**src/rtl/approx_max_pipe_if.sv**
```systemverilog
// Operand/result handshake bundle for approx_max_pipe.
// slave is the block itself; master is the producer/consumer side.
interface approx_max_pipe_if #(
    parameter int WIDTH = 4
);
    logic             approx_en;
    logic             in_valid;
    logic             in_ready;
    logic [WIDTH-1:0] in_a;
    logic [WIDTH-1:0] in_b;
    logic             out_valid;
    logic             out_ready;
    logic [WIDTH-1:0] out_max;
    logic             out_sel;
    logic             out_frame_done;
    logic [WIDTH-1:0] out_frame_max;

    modport master (
        output approx_en, in_valid, in_a, in_b, out_ready,
        input  in_ready, out_valid, out_max, out_sel, out_frame_done, out_frame_max
    );

    modport slave (
        input  approx_en, in_valid, in_a, in_b, out_ready,
        output in_ready, out_valid, out_max, out_sel, out_frame_done, out_frame_max
    );
endinterface

```
**src/rtl/approx_max_pipe.sv**
```systemverilog
// Two-stage pipelined max(A,B) with optional LSB-dropping approximation
// and a running max over fixed-length frames of output results.
module approx_max_pipe #(
    parameter int WIDTH     = 4,
    parameter int DROP_BITS = 1,
    parameter int FRAME_LEN = 8,
    parameter int CNT_W     = $clog2(FRAME_LEN + 1)
) (
    input logic              clk,
    input logic              rst_n,
    approx_max_pipe_if.slave bus
);
    // Ones above the dropped LSBs; masked full-width compare == upper-bit compare.
    localparam logic [WIDTH-1:0] KEEP = {WIDTH{1'b1}} << DROP_BITS;

    typedef struct packed {
        logic [WIDTH-1:0] a;
        logic [WIDTH-1:0] b;
        logic             approx;
        logic             sel;
    } s1_t;

    logic [2:1]       vld_pipe;
    logic             s1_adv, s2_adv;
    s1_t              s1, s1_new;
    logic [WIDTH-1:0] max_new, fmax_next;
    logic [WIDTH-1:0] max_q, fmax_q, acc;
    logic             sel_q, done_q, done_next;
    logic [CNT_W-1:0] cnt, cnt_next;

    assign s2_adv       = !vld_pipe[2] || bus.out_ready;
    assign s1_adv       = !vld_pipe[1] || s2_adv;
    assign bus.in_ready = s1_adv;

    assign bus.out_valid      = vld_pipe[2];
    assign bus.out_max        = max_q;
    assign bus.out_sel        = sel_q;
    assign bus.out_frame_done = done_q;
    assign bus.out_frame_max  = fmax_q;

    // Strict greater-than so a tie keeps A.
    always_comb begin
        s1_new.a      = bus.in_a;
        s1_new.b      = bus.in_b;
        s1_new.approx = bus.approx_en;
        if (bus.approx_en) s1_new.sel = (bus.in_b & KEEP) > (bus.in_a & KEEP);
        else               s1_new.sel = bus.in_b > bus.in_a;
    end

    always_comb begin
        max_new = s1.sel ? s1.b : s1.a;
        if (s1.approx) max_new = max_new & KEEP;
        fmax_next = (max_new > acc) ? max_new : acc;
        cnt_next  = cnt + CNT_W'(1);
        done_next = (cnt_next == CNT_W'(FRAME_LEN));
    end

    always_ff @(posedge clk or negedge rst_n) begin
        if (!rst_n) begin
            vld_pipe <= '0;
            s1       <= '0;
            max_q    <= '0;
            sel_q    <= 1'b0;
            done_q   <= 1'b0;
            fmax_q   <= '0;
            cnt      <= '0;
            acc      <= '0;
        end else begin
            if (s1_adv) begin
                vld_pipe[1] <= bus.in_valid;
                if (bus.in_valid) s1 <= s1_new;
            end
            if (s2_adv) begin
                vld_pipe[2] <= vld_pipe[1];
                if (vld_pipe[1]) begin
                    max_q  <= max_new;
                    sel_q  <= s1.sel;
                    fmax_q <= fmax_next;
                    done_q <= done_next;
                    // Last result of a frame still reports the frame max, then the frame restarts.
                    if (done_next) begin
                        cnt <= '0;
                        acc <= '0;
                    end else begin
                        cnt <= cnt_next;
                        acc <= fmax_next;
                    end
                end
            end
        end
    end
endmodule
```
**src/flat_wrapper.sv**
```systemverilog
// flat-port wrapper written by rule: the top's interface ports become plain ports
module approx_max_pipe_flat 
#(
    parameter int WIDTH     = 4,
    parameter int DROP_BITS = 1,
    parameter int FRAME_LEN = 8,
    parameter int CNT_W     = $clog2(FRAME_LEN + 1)
)
  (clk, rst_n, bus_approx_en, bus_in_valid, bus_in_a, bus_in_b, bus_out_ready, bus_in_ready, bus_out_valid, bus_out_max, bus_out_sel, bus_out_frame_done, bus_out_frame_max);
  approx_max_pipe_if #(.WIDTH(WIDTH)) bus_i ();
  input logic clk;
  input logic rst_n;
  input wire logic [$bits(bus_i.approx_en)-1:0] bus_approx_en;
  input wire logic [$bits(bus_i.in_valid)-1:0] bus_in_valid;
  input wire logic [$bits(bus_i.in_a)-1:0] bus_in_a;
  input wire logic [$bits(bus_i.in_b)-1:0] bus_in_b;
  input wire logic [$bits(bus_i.out_ready)-1:0] bus_out_ready;
  output wire logic [$bits(bus_i.in_ready)-1:0] bus_in_ready;
  output wire logic [$bits(bus_i.out_valid)-1:0] bus_out_valid;
  output wire logic [$bits(bus_i.out_max)-1:0] bus_out_max;
  output wire logic [$bits(bus_i.out_sel)-1:0] bus_out_sel;
  output wire logic [$bits(bus_i.out_frame_done)-1:0] bus_out_frame_done;
  output wire logic [$bits(bus_i.out_frame_max)-1:0] bus_out_frame_max;
  assign bus_i.approx_en = bus_approx_en;
  assign bus_i.in_valid = bus_in_valid;
  assign bus_i.in_a = bus_in_a;
  assign bus_i.in_b = bus_in_b;
  assign bus_i.out_ready = bus_out_ready;
  assign bus_in_ready = bus_i.in_ready;
  assign bus_out_valid = bus_i.out_valid;
  assign bus_out_max = bus_i.out_max;
  assign bus_out_sel = bus_i.out_sel;
  assign bus_out_frame_done = bus_i.out_frame_done;
  assign bus_out_frame_max = bus_i.out_frame_max;
  approx_max_pipe #(.WIDTH(WIDTH), .DROP_BITS(DROP_BITS), .FRAME_LEN(FRAME_LEN), .CNT_W(CNT_W)) u_core (.clk(clk), .rst_n(rst_n), .bus(bus_i));
endmodule
```
**config.mk**
```make
export PLATFORM = ihp-sg13g2
export DESIGN_NAME = approx_max_pipe_flat
export DESIGN_NICKNAME = d
export VERILOG_FILES = /design/src/rtl/approx_max_pipe_if.sv /design/src/rtl/approx_max_pipe.sv /design/src/flat_wrapper.sv
export SDC_FILE = /design/constraint.sdc
export NUM_CORES = 1
export LEC_CHECK = 0
export BUFFER_PORTS_ARGS = -buffer_cell sg13g2_buf_2
export CORE_UTILIZATION = 50
export CTS_BUF_LIST = sg13g2_buf_8
export DETAILED_ROUTE_END_ITERATION = 10
export GPL_TIMING_DRIVEN = 0
export PLACE_DENSITY_LB_ADDON = 0.12
export RECOVER_POWER = 50
export SKIP_LAST_GASP = 1
export SLEW_MARGIN = 20
export SYNTH_ARGS = -nofsm -noshare
export SYNTH_HDL_FRONTEND = slang
export SYNTH_SLANG_ARGS = --single-unit
```
**constraint.sdc**
```tcl
create_clock -name clk -period 1.33 [get_ports clk]
set_clock_uncertainty 0.15 [all_clocks]
set_input_delay 0.1995 -clock clk [delete_from_list [all_inputs] [get_ports clk]]
set_output_delay 0.1995 -clock clk [all_outputs]
set_load 0.05 [all_outputs]
```
==> summary.txt, run 1 <==
Worst setup path
  • FF-to-FF Start: u_core.s1[0]
  • Worst setup path class: flip-flop to flip-flop
  • Critical path arrival: 1.24 ns
  • Reg2reg end: u_core.acc[2]
  • Top delay family on crit path: compound AO/OA/AOI/OAI gates
  • CP most frequent cell: o21ai_1
  • CP max FO: 8
  • Critical path's slowest cell: dfrbpq_2
  • CP required: 1.21 ns
  • Worst Reg2Reg Path Length in Cells: 7
  • Critical path, cell by cell: buf_16 > mux2_2 > nand2_2 > o21ai_1 > a21oi_2 > nand3b_1 > o21ai_1
  • Slowest stage delay, CP: 0.20 ns
  • Buf/Inv on CP: 1
  • Reg-to-reg setup timing slack: -0.03 ns
  • Startpoint types: flip-flop
  • Crit end category: flip-flop

Route
  • Metal4 wire length: 274 um
  • DR pass1 iterations: 4
  • Vias: 1245
  • Final wirelength: 4.801 mm
  • Final ANT Viol Nets: 0
  • DRC: 0
  • Initial DRC Count: 74
  • DRT Metal2 WL: 2.641 mm
  • Vias per inst: 5.873
  • Wire length on Metal3: 1.874 mm
  • Routed len/inst: 22.65 um

Placed design
  • HPWL after detailed placement: 3.506 mm
  • RD Place Congestion: 0.4859
  • Cell count after placement: 181
  • Place WS: -0.2518 ns
  • Port Buf Inserts: 24

Layout
  • Area growth syn-to-layout: 25.17%
  • Post-Layout Cell Count: 212
  • Antenna diodes: 0
  • Commonest non-fill, non-tap cell in the layout: dfrbpq_1
  • Fraction of layout cells with a size suffix above 1: 24.53%
  • Most frequent cells in the layout: 29 x dfrbpq_1, 27 x buf_2, 23 x buf_1
  • Final nets: 220

STA
  • Worst Setup Slack, final: -0.02741 ns
  • Final Setup Violations: 2
  • Worst Tran Pin Value: 0.3302 ns
  • Max Slew Vio Count: 0
  • Hold Vio Cnt, Final: 0
  • Crit path time final: 1.357 ns
  • RSZ-0062 raised after global routing: yes
  • Fmax: 736.7 MHz
  • Relative slew slack: 86.83%
  • Fin crit share: 102.1%
  • Pins over their fanout limit: 0

GRT
  • Antenna violations before repair: 0
  • Metal4 usage: 0.2033%
  • Largest net degree at the start of global routing: 9
  • Vias in the first global route: 1231
  • Metal3 GRT Util: 8.358%
  • GR peak layer: Metal2
  • Congestion Overflow GR: 0
  • First-pass GRT wire length: 7.790 mm
  • GR Util Metal2: 16.87%
  • Gr usage total: 6.056%

Logic synthesis
  • Top cells by area, synth: dfrbpq_1 55%, o21ai_1 5.4%, mux2_1 4.7%
  • Synth warn: 1
  • Sequential-to-total area share from yosys stat: 54.81%
  • Mapped Area: 0.002682 mm2
  • Area leader, netlist: dfrbpq_1
  • Post-synthesis cell count: 147
  • Syn_area_per_cell: 18.24 um2
  • Yosys reg bits: 30
  • Cell variety after synth: 30
  • Syn Nets: 160
  • Top-area cell type share of the netlist area: 54.81%

Run
  • Max-cap violation count: 0

Status
  • Failing checks: setup timing
  • Status: finished with violations

Floorplan
  • I/O pins: 25
  • Die Span Y: 108.2 um
  • Die W: 108.2 um
  • Initial Utilization: 51.18%
  • Tap cells: 0
  • Die area: 0.01171 mm2
  • Cell Rows: 19
  • Core area: 0.005240 mm2

Hold path
  • Worst hold path depth: 2
  • Hold Crit Class: primary input to flip-flop
  • WHS Endpoint: u_core.vld_pipe[1]
  • Worst Hold Launch: bus_in_valid

CTS
  • CTS Root Cell: buf_8
  • Worst-case clock buffer depth: 2
  • CTS buffer count: 9
  • # hold bufs at CTS: 0
  • Clock slew at reported path FFs: 0.03 ns
  • Clock Latency Late Sink: 0.16 ns
  • TritonCTS clock tree: done
  • H-tree levels: 3
  • Clk sinks: 30

Power and ir drop
  • NetSw: 877.7 uW
  • Internal: 2402 uW
  • PD cells: 977.0 mW/mm2
  • LEAKAGE: 0.1397 uW
  • Peak VDD IR: 6.071 mV
  • Clock share of power: 23.6%
  • Comb power frac: 26.5%
  • Sw frac: 26.76%
  • Sequential share of power: 49.9%
[area by class of cell]
type	instances	area, um2
Multi-Input combinational cell	103	1085
Fill cell	275	1883
Clock buffer	9	212.3
Buffer	3	45.36
Timing Repair Buffer	50	450.0
Clock inverter	7	38.10
Inverter	10	54.43
Sequential cell	30	1471
[state kept, by name, indices dropped and copies added, names as in the netlist]
register,cells
u_core.vld_pipe,2
u_core.bus.out_frame_done,1
u_core.s1,10
u_core.bus.out_sel,1
u_core.bus.out_max,4
u_core.bus.out_frame_max,4
u_core.cnt,4
u_core.acc,4
[power by group through the flow]
stage               combinational [uW]  clock (uW)  sequential (uW)
global route                       939         834             1660
finish                             868         774             1640
floorplan                          418           0             1790
global placement                   754           0             1640
detailed placement                 787           0             1640
CTS                                835         784             1640
[synthesized netlist by cell type, drive strengths merged]
master	instances
nor4	1
nor2	12
o21ai	16
nand3b	2
nor3	3
nand2b	4
dfrbpq	30
or3	1
nand2	17
mux2	12
or2	3
a21o	2
a21oi	9
inv	10
nand4	2
xnor2	3
nand3	2
a22oi	6
and2	2
nor2b	4
and4	2
buf	4
[kinds of logic after synthesis]
logic type	synth area share, %
xor+xnor	1.624
buf+inv	4.872
flops	54.81
mux	8.458
simple gates	18.20
compound gates	12.04
[metrics by stage]
step | hold slack (ns) | cell area [um2] | power [uW] | setup TNS, ns | utilization (%)
final | 0.05632 | 3357 | 3280 | -0.04947 | 64.06
after global routing | 0.05025 | 3357 | 3434 | -0.2978 | 64.06
after CTS | 0.05215 | 3319 | 3260 | 0 | 63.33
after detailed placement | 0.1262 | 2992 | 2431 | -1.291 | 57.10
after global placement | 0.1150 | 2919 | 2389 | -0.007086 | 55.71
after floorplan | 0.1044 | 2702 | 2207 | -0.4667 | -
[layer usage]
layer   share of wire, %  up-vias
Metal1                 -      658
Metal2                55      535
Metal3                39       50
Metal4               5.7        2
Metal5              0.23        -
[worst max-delay path by stage]
| stage | startpoint | cells past startpoint | to |
|---|---|---|---|
| floorplan | u_core.vld_pipe[2] | 4 | u_core.s1[9] |
| global placement | u_core.s1[0] | 7 | u_core.acc[2] |
| detailed placement | u_core.s1[0] | 8 | u_core.acc[0] |
| CTS | u_core.s1[0] | 7 | u_core.acc[2] |
| global route | u_core.s1[0] | 7 | u_core.acc[2] |
| finish | u_core.s1[0] | 7 | u_core.acc[2] |
[worst reg2reg max path: stages (launching register included)]
cell      delay, ns
dfrbpq_2       0.20
buf_16         0.08
mux2_2         0.15
nand2_2        0.06
o21ai_1        0.16
a21oi_2        0.12
nand3b_1       0.18
o21ai_1        0.12
[repair_timing]
action                     4_1_cts  5_1_grt
setup buffers                   11        6
gates resized for setup          6        2
setup endpoints to repair        6       10
pin swaps                        5        5
Note: power is estimated with default switching activity, not from simulation.
==> run 2: changes to the inputs <==
Settings changed: CORE_ASPECT_RATIO set to 0.8.
==> run 2 against run 1 <==
  * The flow now finishes without violations
  * Utilization increased by 3.6 points
  * Design area decreased by 0.49%
  * Combinational power decreased by 2%
  * Largest cell class unchanged
  * Count of clock-buffer cells in the layout unchanged
  * Global-route usage increased by 0.46 points
  * Via count decreased by 0.80%
  * Sequential share of layout area increased by 0.21 points
  * Die area increased by 0.27%
  * Non-clock buffer count decreased by 4
  * Setup slack improved by 0.042 ns
==> summary.txt, run 2 (same netlist as run 1, synthesis figures left out) <==
Floorplan
  • Cell Rows: 16 (was 19)
  • Core area: 0.004935 mm2 (was 0.005240 mm2)
  • Die W: 116.9 um (was 108.2 um)
  • Die area: 0.01175 mm2 (was 0.01171 mm2)
  • Die Span Y: 100.5 um (was 108.2 um)
  • Tap cells: 0 (unchanged)
  • Initial Utilization: 54.34% (was 51.18%)
  • I/O pins: 25 (unchanged)

Layout
  • FF/Latch Area: 0.001471 mm2 (unchanged)
  • Fraction of layout cells with a size suffix above 1: 26.44% (was 24.53%)
  • Area growth syn-to-layout: 24.56% (was 25.17%)
  • Antenna diodes: 0 (unchanged)
  • Commonest non-fill, non-tap cell in the layout: dfrbpq_1 (unchanged)
  • Area of the multi-input gates: 0.001096 mm2 (was 0.001085 mm2)
  • Final Instance Area: 0.003340 mm2 (was 0.003357 mm2)
  • Most frequent cells in the layout: 29 x dfrbpq_1, 28 x buf_2, 18 x buf_1 (was 29 x dfrbpq_1, 27 x buf_2, 23 x buf_1)
  • Post-Layout Cell Count: 208 (was 212)
  • Fillers: 246 (was 275)
  • Max reg flops: 10 (unchanged)
  • Final nets: 216 (was 220)
  • Biggest register: u_core.s1 (unchanged)

CTS
  • CTS Root Cell: buf_8 (unchanged)
  • CTS buffer count: 9 (unchanged)
  • Clock slew at reported path FFs: 0.03 ns (about the same)
  • H-tree levels: 3 (unchanged)
  • TritonCTS clock tree: done (unchanged)
  • Worst-case clock buffer depth: 2 (unchanged)
  • Clock Latency Late Sink: 0.17 ns (was 0.16 ns)
  • # hold bufs at CTS: 0 (unchanged)
  • Clk sinks: 30 (unchanged)

STA
  • Hold Vio Cnt, Final: 0 (unchanged)
  • Crit path time final: 1.315 ns (was 1.357 ns)
  • Max Slew Vio Count: 0 (unchanged)
  • Relative slew slack: 87.77% (was 86.83%)
  • RSZ-0062 raised after global routing: yes (unchanged)
  • Fin crit share: 98.90% (was 102.1%)
  • Worst Tran Pin Value: 0.3067 ns (was 0.3302 ns)
  • Hold Slack: 0.05736 ns (was 0.05632 ns)
  • Pins over their fanout limit: 0 (unchanged)
  • Final Setup Violations: 0 (was 2)
  • Fmax: 760.3 MHz (was 736.7 MHz)

Hold path
  • Hold Crit Class: primary input to flip-flop (unchanged)

GRT
  • Vias in the first global route: 1372 (was 1231)
  • Largest net degree at the start of global routing: 9 (unchanged)
  • Congestion Overflow GR: 0 (unchanged)
  • First-pass GRT wire length: 8.179 mm (was 7.790 mm)
  • Gr usage total: 6.517% (was 6.056%)
  • Antenna violations before repair: 0 (unchanged)

Route
  • Final ANT Viol Nets: 0 (unchanged)
  • DRC: 0 (unchanged)
  • Final wirelength: 4.842 mm (was 4.801 mm)
  • Vias per inst: 5.938 (was 5.873)
  • Vias: 1235 (was 1245)
  • DR pass1 iterations: 4 (unchanged)
  • Initial DRC Count: 51 (was 74)
  • Routed len/inst: 23.28 um (was 22.65 um)

Placed design
  • Port Buf Inserts: 24 (unchanged)
  • RD Place Congestion: 0.4858 (was 0.4859)
  • Cell count after placement: 181 (unchanged)
  • HPWL after detailed placement: 3.570 mm (was 3.506 mm)
  • Placed Area: 0.002992 mm2 (unchanged)

Run
  • Max-cap violation count: 0 (unchanged)

Worst setup path
  • CP required: 1.22 ns (was 1.21 ns)
  • Startpoint types: flip-flop (unchanged)
  • Crit end category: flip-flop (unchanged)
  • Critical path arrival: 1.21 ns (was 1.24 ns)
  • CP max FO: 8 (unchanged)
  • Worst setup path class: flip-flop to flip-flop (unchanged)

Status
  • Status: finished clean (was finished with violations)

Power and ir drop
  • LEAKAGE: 0.1213 uW (was 0.1397 uW)
  • PD cells: 980.9 mW/mm2 (was 977.0 mW/mm2)
  • Peak VDD IR: 11.55 mV (was 6.071 mV)
==> run 2: cell count changes in the layout (fill, tap and decap cells not counted), sizes merged <==
cell / previous run / this run
buf: 62 / 58
==> run 2: power breakdown <==
| group | switching (uW) | internal, uW |
|---|---|---|
| combinational | 498 | 351 |
| sequential | 105 | 1530 |
| clock | 282 | 511 |
==> run 2: per-layer routing <==
metal   vias up  wire (um)  global-route usage, %
Metal1      649          -                      -
Metal2      574       2536                  17.15
Metal3       12       2222                  10.08
Metal4        0         83                      0
Metal5        -          0                      0
==> run 2: critical path, stage by stage (launching register included) <==
cell and delay, ns:
dfrbpq_2 0.21, buf_16 0.09, mux2_2 0.16, nor2_2 0.04
o21ai_1 0.15, a21oi_2 0.10, buf_2 0.10, or2_2 0.13
a22oi_1 0.07
==> run 2: final timing paths <==
check                              start  cells after the start                           to  slack [ns]
min reg2reg                u_core.cnt[3]                      1                u_core.cnt[3]        0.12
max in group asynchronous          rst_n                      3                 u_core.s1[8]        0.56
min in group asynchronous          rst_n                      3  u_core.bus.out_frame_max[1]        0.38
max reg2reg                 u_core.s1[0]                      8  u_core.bus.out_frame_max[0]        0.01
min                         bus_in_valid                      2           u_core.vld_pipe[1]        0.06
max                         u_core.s1[0]                      8  u_core.bus.out_frame_max[0]        0.01
==> run 2: what timing repair did <==
item,CTS,global route
endpoints found under the hold margin,0,0
resized for setup,6,5
pin swaps,6,12
setup buffers,11,3
setup endpoints to repair,6,14
==> run 2: cell type report <==
cell class / count / area share (%)
buffer: 3 / 1.358
clock buffer: 9 / 6.355
clock inverter: 7 / 1.141
inverter: 10 / 1.630
multi-input combinational: 103 / 32.81
sequential: 30 / 44.05
timing repair buffer: 46 / 12.66
==> run 2: metrics by stage <==
step           setup TNS [ns]  setup WS, ns  utilization, %  total power (uW)
5_1_grt               -0.2390      -0.06303           67.68              3440
3_3_place_gp        -0.002511     -0.002511           59.15              2394
4_1_cts                     0       0.02019           67.35              3281
3_5_place_dp           -1.062       -0.2276           60.62              2430
2_1_floorplan         -0.4667       -0.1074               -              2207
6_report                    0       0.01467           67.68              3277
==> run 3: changes to the inputs <==
Settings changed: BUFFER_PORTS_ARGS -buffer_cell sg13g2_buf_2 to -buffer_cell sg13g2_buf_4, CTS_CLUSTER_SIZE set to 6.
==> run 3 against run 2 <==
  * Setup slack got worse by 0.022 ns
  * Register-to-register slack got worse by 0.02 ns
  * Design area increased by 4.2%
  * The run now ends with setup timing unresolved
  * Maximum frequency decreased by 1.7%
  * Critical path depth decreased by 1
  * First-iteration DRC count increased by 78%
  * Sequential share of layout area decreased by 1.8 points
  * Flip-flop and latch count unchanged
  * Combinational power increased by 6.7%
  * Clock power about the same
==> summary.txt, run 3 (same netlist as run 1, synthesis figures left out) <==
Power and ir drop
  • PD cells: 958.1 mW/mm2 (was 980.9 mW/mm2)
  • LEAKAGE: 0.1178 uW (was 0.1213 uW)
  • Clock share of power: 23.7% (was 24.2%)
  • NetSw: 902.7 uW (was 884.4 uW)
  • Internal: 2433 uW (was 2392 uW)
  • Sw frac: 27.06% (was 26.99%)
  • Sequential share of power: 49.1% (was 49.9%)
  • Peak VDD IR: 13.83 mV (was 11.55 mV)
  • Total chip power: 3336 uW (was 3277 uW)
  • Comb power frac: 27.1% (was 25.9%)

STA
  • Pins over their fanout limit: 0 (unchanged)
  • Worst Tran Pin Value: 0.3268 ns (was 0.3067 ns)
  • Hold Vio Cnt, Final: 0 (unchanged)
  • Worst Setup Slack, final: -0.007813 ns (was 0.01467 ns)
  • Fin crit share: 100.6% (was 98.90%)
  • RSZ-0062 raised after global routing: yes (unchanged)
  • Max Slew Vio Count: 0 (unchanged)
  • Relative slew slack: 86.97% (was 87.77%)
  • Fmax: 747.5 MHz (was 760.3 MHz)
  • Final Setup Violations: 2 (was 0)
  • Crit path time final: 1.338 ns (was 1.315 ns)

Worst setup path
  • Worst Reg2Reg Path Length in Cells: 7 (was 8)
  • Critical path arrival: 1.23 ns (was 1.21 ns)
  • Critical path's slowest cell: dfrbpq_2 (unchanged)
  • Worst setup path class: flip-flop to flip-flop (unchanged)
  • Buf/Inv on CP: 1 (was 2)
  • Crit end category: flip-flop (unchanged)
  • Top delay family on crit path: compound AO/OA/AOI/OAI gates (unchanged)
  • Slowest stage delay, CP: 0.21 ns (about the same)
  • CP required: 1.22 ns (about the same)
  • CP max FO: 7 (was 8)
  • FF-to-FF Start: u_core.s1[0] (unchanged)
  • Reg-to-reg setup timing slack: -0.008 ns (was 0.01 ns)
  • Startpoint types: flip-flop (unchanged)
  • Reg2reg end: u_core.acc[2] (was u_core.bus.out_frame_max[0])
  • Critical path, cell by cell: buf_16 > mux2_2 > a22oi_1 > nor2_2 > a21oi_2 > nand3b_1 > o21ai_1 (was buf_16 > mux2_2 > nor2_2 > o21ai_1 > a21oi_2 > buf_2 > or2_2 > a22oi_1)

Route
  • Vias per inst: 5.843 (was 5.938)
  • DR pass1 iterations: 4 (unchanged)
  • DRC: 0 (unchanged)
  • Initial DRC Count: 91 (was 51)
  • Metal4 wire length: 110 um (was 83 um)
  • DRT Metal2 WL: 2.684 mm (was 2.536 mm)
  • Routed len/inst: 23.63 um (was 23.28 um)
  • Vias: 1227 (was 1235)
  • Final wirelength: 4.963 mm (was 4.842 mm)
  • Wire length on Metal3: 2.168 mm (was 2.222 mm)
  • Final ANT Viol Nets: 0 (unchanged)

GRT
  • Antenna violations before repair: 0 (unchanged)
  • Congestion Overflow GR: 0 (unchanged)
  • Gr usage total: 6.437% (was 6.517%)
  • First-pass GRT wire length: 8.049 mm (was 8.179 mm)
  • Vias in the first global route: 1298 (was 1372)
  • Largest net degree at the start of global routing: 9 (unchanged)

Layout
  • Biggest register: u_core.s1 (unchanged)
  • Antenna diodes: 0 (unchanged)
  • Area growth syn-to-layout: 29.84% (was 24.56%)
  • Max reg flops: 10 (unchanged)
  • Most frequent cells in the layout: 29 x dfrbpq_1, 23 x buf_4, 22 x buf_1 (was 29 x dfrbpq_1, 28 x buf_2, 18 x buf_1)
  • Commonest non-fill, non-tap cell in the layout: dfrbpq_1 (unchanged)
  • Final nets: 218 (was 216)
  • Fraction of layout cells with a size suffix above 1: 25.24% (was 26.44%)

Floorplan
  • Core area: 0.004935 mm2 (unchanged)
  • Die Span Y: 100.5 um (unchanged)
  • I/O pins: 25 (unchanged)
  • Tap cells: 0 (unchanged)
  • Die area: 0.01175 mm2 (unchanged)
  • Initial Utilization: 54.34% (unchanged)
  • Die W: 116.9 um (unchanged)
  • Cell Rows: 16 (unchanged)

Status
  • Failing checks: setup timing
  • Status: finished with violations (was finished clean)

Hold path
  • Hold Crit Class: primary input to flip-flop (unchanged)
  • Worst hold path depth: 2 (unchanged)
  • Worst Hold Launch: bus_in_valid (unchanged)
  • WHS Endpoint: u_core.vld_pipe[1] (unchanged)

CTS
  • TritonCTS clock tree: done (unchanged)
  • CTS Root Cell: buf_8 (unchanged)
  • Clock slew at reported path FFs: 0.03 ns (about the same)
  • Clock Latency Late Sink: 0.17 ns (about the same)
  • Clk sinks: 30 (unchanged)
  • CTS buffer count: 9 (unchanged)
  • # hold bufs at CTS: 0 (unchanged)
  • H-tree levels: 3 (unchanged)
  • Worst-case clock buffer depth: 2 (unchanged)

Placed design
  • Place WS: -0.2211 ns (was -0.2276 ns)
  • Port Buf Inserts: 24 (unchanged)
  • HPWL after detailed placement: 3.553 mm (was 3.570 mm)
  • RD Place Congestion: 0.4850 (was 0.4858)

Run
  • Max-cap violation count: 0 (unchanged)
## run 3: cell types whose count changed in the layout (fill, tap and decap cells not counted), sizes merged
cell,change
buf,+1
dlygate4sd2,+1
## run 3: power by group through the flow
stage | Combinational (uW) | Clock [uW] | Sequential, uW
floorplan | 418 | 0 | 1790
global placement | 812 | 0 | 1640
detailed placement | 836 | 0 | 1650
CTS | 881 | 802 | 1640
global route | 977 | 846 | 1660
finish | 905 | 792 | 1640
## run 3: cell type report
cell class	count	area, um2
Clock inverter	7	38.10
Sequential cell	30	1471
Inverter	10	54.43
Buffer	3	45.36
Timing Repair Buffer	48	558.8
Multi-Input combinational cell	103	1101
Clock buffer	9	212.3
Fill cell	235	1453
## run 3: worst register-to-register path, stage delays in order, from the launching register on
cell      delay [ns]
dfrbpq_2        0.21
buf_16          0.09
mux2_2          0.20
a22oi_1         0.19
nor2_2          0.07
a21oi_2         0.11
nand3b_1        0.12
o21ai_1         0.07
## run 3: stage by stage
stage | hold WS, ns | TNS [ns] | instances | utilization (%) | cell area, um2
global placement | 0.1158 | 0 | 171 | 61.80 | 3050
detailed placement | 0.1153 | -1.110 | 181 | 63.27 | 3123
CTS | 0.04636 | 0 | 205 | 69.67 | 3438
floorplan | 0.1044 | -0.4667 | 147 | - | 2702
global route | 0.04401 | -0.3050 | 210 | 70.55 | 3482
finish | 0.05176 | -0.01531 | 210 | 70.55 | 3482
## run 3: per-layer routing
layer / vias to the layer above / track usage [%] / part of all wire, %
Metal5: - / 0 / 0
Metal4: 0 / 0 / 2.2
Metal3: 26 / 9.784 / 44
Metal2: 550 / 17.19 / 54
Metal1: 651 / - / -
## run 3: worst max path at each step
stage                        from       endpoint  slack (ns)  cells past startpoint
5_1_grt              u_core.s1[0]  u_core.acc[0]       -0.09                      7
3_3_place_gp         u_core.s1[0]  u_core.acc[0]       0.007                      7
6_report             u_core.s1[0]  u_core.acc[2]      -0.008                      7
2_1_floorplan  u_core.vld_pipe[2]   u_core.s1[9]       -0.11                      4
3_5_place_dp         u_core.s1[0]  u_core.acc[2]       -0.22                      8
4_1_cts              u_core.s1[0]  u_core.acc[0]       0.004                      7
## run 3: repair_timing
item,CTS,global route
setup buffers,9,5
resized for setup,6,5
setup endpoints to repair,6,11
pin swaps,5,6
endpoints found under the hold margin,0,0
